==> src/rtl/mem_port_arbiter_pkg.sv <==
// Shared types and defaults for the fetch/LSU memory port arbiter.
// XLEN normally arrives from define.v; fall back to 32 when it is absent.
`ifndef XLEN
`define XLEN 32
`endif

package mem_port_arbiter_pkg;

  localparam int unsigned XLEN_W               = `XLEN;
  localparam int unsigned STARVE_LIMIT_DEFAULT = 4;

  // Per-port response holding register state
  typedef enum logic {
    RSP_EMPTY = 1'b0,
    RSP_FULL  = 1'b1
  } rsp_state_e;

endpackage

==> src/rtl/arb_rsp_slot.sv <==
// One-deep response register for a single requester port.
// Loads on grant, holds rvalid/rdata until the consumer takes it.
module arb_rsp_slot
  import mem_port_arbiter_pkg::*;
(
  input  logic              i_clk,
  input  logic              i_rst,
  input  logic              gnt,
  input  logic              rready,
  input  logic [XLEN_W-1:0] data_in,
  output logic              rvalid,
  output logic [XLEN_W-1:0] rdata
);

  rsp_state_e state;
  rsp_state_e state_next;

  // State register
  always_ff @(posedge i_clk or posedge i_rst) begin
    if (i_rst) begin
      state <= RSP_EMPTY;
    end else begin
      state <= state_next;
    end
  end

  // Next-state: a grant always refills, rready alone drains
  always_comb begin
    state_next = state;
    case (state)
      RSP_EMPTY: if (gnt) state_next = RSP_FULL;
      RSP_FULL:  if (rready && !gnt) state_next = RSP_EMPTY;
      default:   state_next = RSP_EMPTY;
    endcase
  end

  // Response data captured at the grant edge
  always_ff @(posedge i_clk or posedge i_rst) begin
    if (i_rst) begin
      rdata <= '0;
    end else if (gnt) begin
      rdata <= data_in;
    end
  end

  assign rvalid = (state == RSP_FULL);

endmodule

==> src/rtl/mem_port_arbiter.sv <==
// Two-port (fetch, LSU) arbiter onto a single-cycle memory.
// LSU-first fixed priority; define ARB_STARVE_GUARD_EN to add a
// starvation guard that forces a fetch grant after STARVE_LIMIT
// consecutive contested losses.
`ifndef XLEN
`define XLEN 32
`endif

module mem_port_arbiter
  import mem_port_arbiter_pkg::*;
#(
  parameter int unsigned STARVE_LIMIT = STARVE_LIMIT_DEFAULT
) (
  input  logic              i_clk,
  input  logic              i_rst,
  input  logic              if_req,
  input  logic [XLEN_W-1:0] if_addr,
  output logic              if_gnt,
  output logic              if_rvalid,
  output logic [XLEN_W-1:0] if_rdata,
  input  logic              if_rready,
  input  logic              lsu_req,
  input  logic              lsu_we,
  input  logic [XLEN_W-1:0] lsu_addr,
  input  logic [XLEN_W-1:0] lsu_wdata,
  output logic              lsu_gnt,
  output logic              lsu_rvalid,
  output logic [XLEN_W-1:0] lsu_rdata,
  input  logic              lsu_rready,
  output logic              mem_read_en,
  output logic              mem_write_en,
  output logic [XLEN_W-1:0] mem_addr,
  output logic [XLEN_W-1:0] mem_wdata,
  input  logic [XLEN_W-1:0] mem_rdata
);

  logic              if_cand;
  logic              lsu_cand;
  logic              fetch_first;
  logic [XLEN_W-1:0] lsu_capture;

  // A port may be granted only when its response slot is free or draining
  assign if_cand  = if_req  && !(if_rvalid  && !if_rready);
  assign lsu_cand = lsu_req && !(lsu_rvalid && !lsu_rready);

`ifdef ARB_STARVE_GUARD_EN
  localparam int unsigned CNT_W = (STARVE_LIMIT < 1) ? 1 : $clog2(STARVE_LIMIT + 1);

  logic [CNT_W-1:0] starve_cnt;

  assign fetch_first = (starve_cnt >= CNT_W'(STARVE_LIMIT));

  // Count contested cycles fetch has lost; any fetch grant clears it
  always_ff @(posedge i_clk or posedge i_rst) begin
    if (i_rst) begin
      starve_cnt <= '0;
    end else if (if_gnt) begin
      starve_cnt <= '0;
    end else if (lsu_cand && if_cand && !fetch_first) begin
      starve_cnt <= starve_cnt + CNT_W'(1);
    end
  end
`else
  logic unused_starve_limit;

  assign fetch_first         = 1'b0;
  assign unused_starve_limit = ^32'(STARVE_LIMIT);
`endif

  // Grant selection and memory command mux; everything idles to zero
  always_comb begin
    if_gnt       = 1'b0;
    lsu_gnt      = 1'b0;
    mem_read_en  = 1'b0;
    mem_write_en = 1'b0;
    mem_addr     = '0;
    mem_wdata    = '0;
    if (!i_rst) begin
      if (lsu_cand && !(if_cand && fetch_first)) begin
        lsu_gnt = 1'b1;
      end else if (if_cand) begin
        if_gnt = 1'b1;
      end
    end
    if (lsu_gnt) begin
      mem_addr     = lsu_addr;
      mem_read_en  = !lsu_we;
      mem_write_en = lsu_we;
      if (lsu_we) mem_wdata = lsu_wdata;
    end else if (if_gnt) begin
      mem_addr    = if_addr;
      mem_read_en = 1'b1;
    end
  end

  // Stores return zero as their write acknowledge
  assign lsu_capture = lsu_we ? '0 : mem_rdata;

  arb_rsp_slot u_if_slot (
    .i_clk   (i_clk),
    .i_rst   (i_rst),
    .gnt     (if_gnt),
    .rready  (if_rready),
    .data_in (mem_rdata),
    .rvalid  (if_rvalid),
    .rdata   (if_rdata)
  );

  arb_rsp_slot u_lsu_slot (
    .i_clk   (i_clk),
    .i_rst   (i_rst),
    .gnt     (lsu_gnt),
    .rready  (lsu_rready),
    .data_in (lsu_capture),
    .rvalid  (lsu_rvalid),
    .rdata   (lsu_rdata)
  );

endmodule

==> config.mk <==
export PLATFORM = asap7
export DESIGN_NAME = mem_port_arbiter
export DESIGN_NICKNAME = d
export VERILOG_FILES = /design/src/rtl/mem_port_arbiter_pkg.sv /design/src/rtl/arb_rsp_slot.sv /design/src/rtl/mem_port_arbiter.sv
export SDC_FILE = /design/constraint.sdc
export NUM_CORES = 1
export LEC_CHECK = 0
export ABC_CLOCK_PERIOD_IN_PS = 518
export BUFFER_PORTS_ARGS = -buffer_cell BUFx2_ASAP7_75t_R
export CAP_MARGIN = 20
export CORE_MARGIN = 1
export CORE_UTILIZATION = 30
export CORNER = BC
export DETAILED_ROUTE_END_ITERATION = 8
export PLACE_DENSITY = 0.63
export REMOVE_ABC_BUFFERS = 1
export SYNTH_ARGS = -nofsm -noshare
export SYNTH_HDL_FRONTEND = slang
export SYNTH_HIERARCHICAL = 1
export SYNTH_MINIMUM_KEEP_SIZE = 0
export SYNTH_SLANG_ARGS = --single-unit
==> constraint.sdc <==
# times in ps, capacitances in fF
create_clock -name i_clk -period 518 [get_ports i_clk]
set_input_delay 77.7 -clock i_clk [delete_from_list [all_inputs] [get_ports i_clk]]
set_output_delay 77.7 -clock i_clk [all_outputs]
set_load 2 [all_outputs]
==> impl_metrics.ini, run 1 <==
[place]
dp.final_hpwl_microns = 1210
place.port_buffers = 268
dp_cells = 874
dpl_cell_area_sq_um = 79.2
gp_congestion = 0.583

[logic_synthesis]
synth_cells = 467
synth_top_area_cell = DFFASRHQNx1
synthTopCellsByArea = DFFASRHQNx1, OA21x2, INVx1
synth_area_sq_um = 57.2
synthFlopType = DFFASRHQNx1
ys_ff_latch = 66
avgSynthCellArea_sq_um = 0.122
synth_warnings = 34
ys_seq_area_frac = 0.438
synth_top_area_share = 0.438
async_flop_share = 1.00
synth_cell_type_count = 16
ys_top_cells_by_count = INVx1, DFFASRHQNx1, AND2x2, NAND2x1, OA21x2
synth_most_common_cell = INVx1

[grt]
grt_pass1_wl_microns = 2340
grt_pass1_vias = 4737
grt_use_total = 0.0746
grt-ovfl-total = 0
grt_max_degree = 100

[finish]
n_antenna_cell = 0
drive_gt1_frac = 0.544
final_area_sq_um = 81.7
layout.nets = 923
finalCoreUtilization = 0.440
fillers = 1047
area_growth_pct = 43.0
final_cells = 893

[drt]
drt.antenna.violating_nets = 0
drt_iter0_drc = 83
vias = 4977
via_per_inst = 5.57
drt_pass1_iterations = 4
drt_wl_total_microns = 1560
avgRoutedWirePerCell_microns = 1.75
drc = 0

[timing]
slew_violations = 0
holdWs_ps = 42.3
slew-limit-headroom = 0.452
rsz0062_at_grt = no
min_period_ps = 376
fin_skew_ps = 2.05
min_period_over_period = 0.726
fin_tns_setup_ps = 0
worst_slew_pin_slew_ps = 175
setup_violations = 0
hold_viol_final = 0
fmax_ghz = 2.66

[power_and_ir_drop]
p_leak_nw = 43.3
power_density_nw_per_um2 = 7480
vdd_drop_max_mv = 1.59

[cts]
clk_path_buf_depth = 2
cts_hold_buffers = 0
clock_sinks = 66
cts_tree = done
postCtsSetupBuffers = 0
clkTransAtPathRegs_ps = 16
cts_buffers = 9
clock_latency_ps = 46
cts_root_buffer = BUFx4
cts_resized = 0
htree_levels = 3

[worst_setup_path]
startpoint_type = register
reg2reg_depth = 7
required_ps = 440
critPathMaxFanout = 99
reg2reg_to = u_lsu_slot/rdata[24]$_DFFE_PP0P_
worstSetupPathType = register to output pin
rr_startpoint = u_lsu_slot/rvalid$_DFF_PP0_
end_kind = output pin
arrival_ps = 298
r2r_slack_ps = 241

[floorplan]
dieArea_sq_um = 250
ios = 269
fp.dieW_microns = 15.8
die-height_microns = 15.8
start_util = 0.307
core_area_sq_um = 186
row_count = 50

[outcome]
status = finished, final reports clean

[min_path]
hold_class = input pin to asynchronous set/reset pin

[job]
drv_cap = 0
[worst max-delay path, cell delays in order (launching register included)]
cell and delay, ps:
DFFASRHQNx1 40, INVx1 13, INVx2 6, OA21x2 44
AOI211x1 21, BUFx6f 30, AO21x1 33, BUFx2 16
[report_power, final]
part | internal (W) | leakage [nW] | switching, W | total, W
logic | 0.000117 | 33.9 | 0.000113 | 0.000230
registers | 0.000220 | 7.98 | 0.0000107 | 0.000231
clock network | 0.0000816 | 1.43 | 0.0000688 | 0.000150
[worst max path at each step]
stage,slack (ps),to,from
6_report,142,mem_read_en,u_lsu_slot/rvalid$_DFF_PP0_
5_1_grt,134,mem_addr[2],u_lsu_slot/rvalid$_DFF_PP0_
4_1_cts,154,mem_wdata[22],u_lsu_slot/rvalid$_DFF_PP0_
3_5_place_dp,169,mem_addr[2],i_rst
3_3_place_gp,171,mem_addr[25],i_rst
2_1_floorplan,-53,mem_addr[23],if_rready
[cells by family (layout without fill, tap and decap cells)]
group                  after synthesis  in the layout  synth area share
flip-flops                          66             66             0.438
AND/OR/NAND/NOR                    131            131             0.201
AO/OA/AOI/OAI                      101            101             0.191
buffers and inverters              167            429             0.169
other                                2             66           0.00153
[through the flow]
| stage | worst slack (ps) | total power (W) |
|---|---|---|
| after global routing | 134 | 0.000633 |
| after global placement | 171 | 0.000464 |
| after CTS | 154 | 0.000614 |
| final | 142 | 0.000611 |
| after detailed placement | 169 | 0.000465 |
| after floorplan | -53.4 | 0.000381 |
[layer usage]
metal  GRT usage  vias to the layer above  wire length [microns]
M1             -                     1978                      -
M2         0.157                     2441                    579
M3         0.126                      401                    602
M4        0.0490                      155                    222
M5        0.0408                        2                    160
M6             0                        0                      0
M7             0                        -                      0
[layout make-up]
cell class / count / area, sq um / area share
inverter: 138 / 6.07 / 0.0742
tap: 100 / 2.92 / 0.0357
sequential: 66 / 25.0 / 0.306
clock buffer: 15 / 1.76 / 0.0216
multi-input combinational: 232 / 22.4 / 0.274
tie: 66 / 2.89 / 0.0353
timing repair buffer: 275 / 20.6 / 0.252
clock inverter: 1 / 0.0729 / 0.000892
[registers in the layout, summed over array words and instances (netlist names)]
name,flops
u_if_slot/rdata,32
u_lsu_slot/rdata,32
u_if_slot/rvalid,1
u_lsu_slot/rvalid,1
[cell usage in the layout (no fill, tap or decap)]
cell type    count
AND2x2          65
AND3x1           1
AO21x1           3
AO32x1          24
AO32x2           8
AOI211x1         1
BUFx10           2
BUFx12f          1
BUFx2          270
BUFx3            3
BUFx4            9
BUFx6f           1
BUFx8            4
DFFASRHQNx1     66
INVx1          136
INVx2            2
INVx3            1
NAND2x1         65
OA21x2          65
TIEHIx1         66
(Power assumes the default switching activity.)
==> inputs of run 2 (changes only) <==
- ABC_CLOCK_PERIOD_IN_PS: 518 -> 330
- PLACE_DENSITY: 0.63 -> 0.65
- clock period: 518 -> 330 ps (I/O delays scaled with it)
==> run 2 against run 1 <==
  * Core utilization fell by 0.18 points
  * Final cell count is 0.45% higher
  * Combinational power grew 56%
  * Sequential power up 57%
  * Critical path depth unchanged
  * Flip-flop and latch count unchanged
  * Non-clock buffer count rose by 4
  * Design area fell by 0.41%
  * First-iteration DRC count increased by 49%
  * Routed wire length increased by 1.5%
  * Die area unchanged
  * Global-route usage is 0.091 points higher
  * Critical path type unchanged
  * Largest cell class unchanged
==> impl_metrics.ini, run 2 (same netlist as run 1, synthesis figures left out) <==
[outcome]
status = finished, final reports clean

[drt]
wl_m3_microns = 631
drc = 0
avgRoutedWirePerCell_microns = 1.77
drt_pass1_iterations = 3
wl_m2_microns = 567
drt.antenna.violating_nets = 0
drt_wl_total_microns = 1590
via_per_inst = 5.63
dr_wl_m4_microns = 218
vias = 5048
drt_iter0_drc = 124

[floorplan]
row_count = 50
fp.dieW_microns = 15.8
ios = 269
die-height_microns = 15.8
dieArea_sq_um = 250
core_area_sq_um = 186
start_util = 0.307

[timing]
hold_viol_final = 0
setup_violations = 0
fmax_ghz = 3.36
setup_ws_ps = 32.1
slew-limit-headroom = 0.625
rsz0062_at_grt = no
min_period_over_period = 0.903
min_period_ps = 298
worst_slew_pin_slew_ps = 120
fin_tns_setup_ps = 0
fin_skew_ps = 1.95
slew_violations = 0

[grt]
grt_max_degree = 63
grt_util_m3 = 0.127
grt-ovfl-total = 0
grt_use_total = 0.0755
grt_pass1_vias = 4809
m2_usage = 0.160
grt_pass1_wl_microns = 2380
use_m4 = 0.0506
busiest_layer = M2

[finish]
n_antenna_cell = 0
drive_gt1_frac = 0.546
final_area_sq_um = 81.4
reg.largest.list = u_if_slot/rdata: 32 flops, u_lsu_slot/rdata: 32 flops
layout.nets = 927
layout_commonest_cell = BUFx2
layout_common_cells = BUFx2, INVx1, DFFASRHQNx1, TIEHIx1
finalCoreUtilization = 0.438
area_growth_pct = 42.4

[worst_setup_path]
arrival_ps = 248
critPathMaxFanout = 62
worstSetupPathType = register to output pin
required_ps = 281
end_kind = output pin
startpoint_type = register

[cts]
clock_latency_ps = 46
clk_path_buf_depth = 2
cts_buffers = 9
postCtsSetupBuffers = 0
clkTransAtPathRegs_ps = 16
cts_root_buffer = BUFx4
htree_levels = 3
cts_resized = 0
clock_sinks = 66
cts_tree = done
cts_hold_buffers = 0

[min_path]
hold_class = input pin to register

[job]
drv_cap = 0

[place]
place.port_buffers = 268
gp_congestion = 0.574
dp.final_hpwl_microns = 1260
dpl_cell_area_sq_um = 79.8
dpl_worst_slack_ps = 79.4

[power_and_ir_drop]
p_leak_nw = 42.9
vdd_drop_max_mv = 2.37
power_density_nw_per_um2 = 11400
total_power_w = 0.000927
[run 2: worst paths after layout]
check                                                start                               to  slack, ps  cells past startpoint
hold reg to reg            u_lsu_slot/rdata[7]$_DFFE_PP0P_  u_lsu_slot/rdata[7]$_DFFE_PP0P_         49                      2
setup reg to reg               u_lsu_slot/rvalid$_DFF_PP0_   u_if_slot/rdata[1]$_DFFE_PP0P_        119                      7
min in group asynchronous                            i_rst      u_lsu_slot/rvalid$_DFF_PP0_         30                      3
hold / removal                                  lsu_rready      u_lsu_slot/rvalid$_DFF_PP0_         19                      3
setup / recovery               u_lsu_slot/rvalid$_DFF_PP0_                     mem_addr[25]         32                      7
max in group asynchronous                            i_rst  u_if_slot/rdata[30]$_DFFE_PP0P_        233                      3
[run 2: power breakdown]
part	internal, W	switching, W	leakage [nW]	total [W]
sequential	0.000345	0.0000168	7.98	0.000362
combinational	0.000180	0.000179	33.7	0.000359
clock	0.0000929	0.000114	1.15	0.000207
total	0.000618	0.000309	42.9	0.000927
[run 2: critical path, cell delays in order, from the launching register on]
cell and delay (ps):
DFFASRHQNx1 41, INVx1 12, INVx2 6, OA21x2 20, AOI211x1 17, BUFx6f 27
AO32x2 43, BUFx2 16
[run 2: per-layer routing]
metal  share of wire  vias up
M7                 0        -
M6                 0        0
M5              0.11        0
M4              0.14      185
M3              0.40      387
M2              0.36     2490
M1                 -     1986
[run 2: area by class of cell]
| type | count | area (sq um) |
|---|---|---|
| fillers | 1043 | 105 |
| tie cells | 66 | 2.89 |
| inverters | 138 | 6.07 |
| repair buffers | 279 | 20.6 |
| well taps | 100 | 2.92 |
| clock inverters | 4 | 0.321 |
| multi-input cells | 232 | 22.4 |
| flip-flops and latches | 66 | 25.0 |
| clock buffers | 12 | 1.24 |
[run 2: metrics by stage]
stage | hold WS (ps) | std cells
detailed placement | 48.5 | 881
global route | 16.7 | 897
floorplan | 53.7 | 502
finish | 19.4 | 897
global placement | 48.3 | 881
CTS | 17.3 | 897
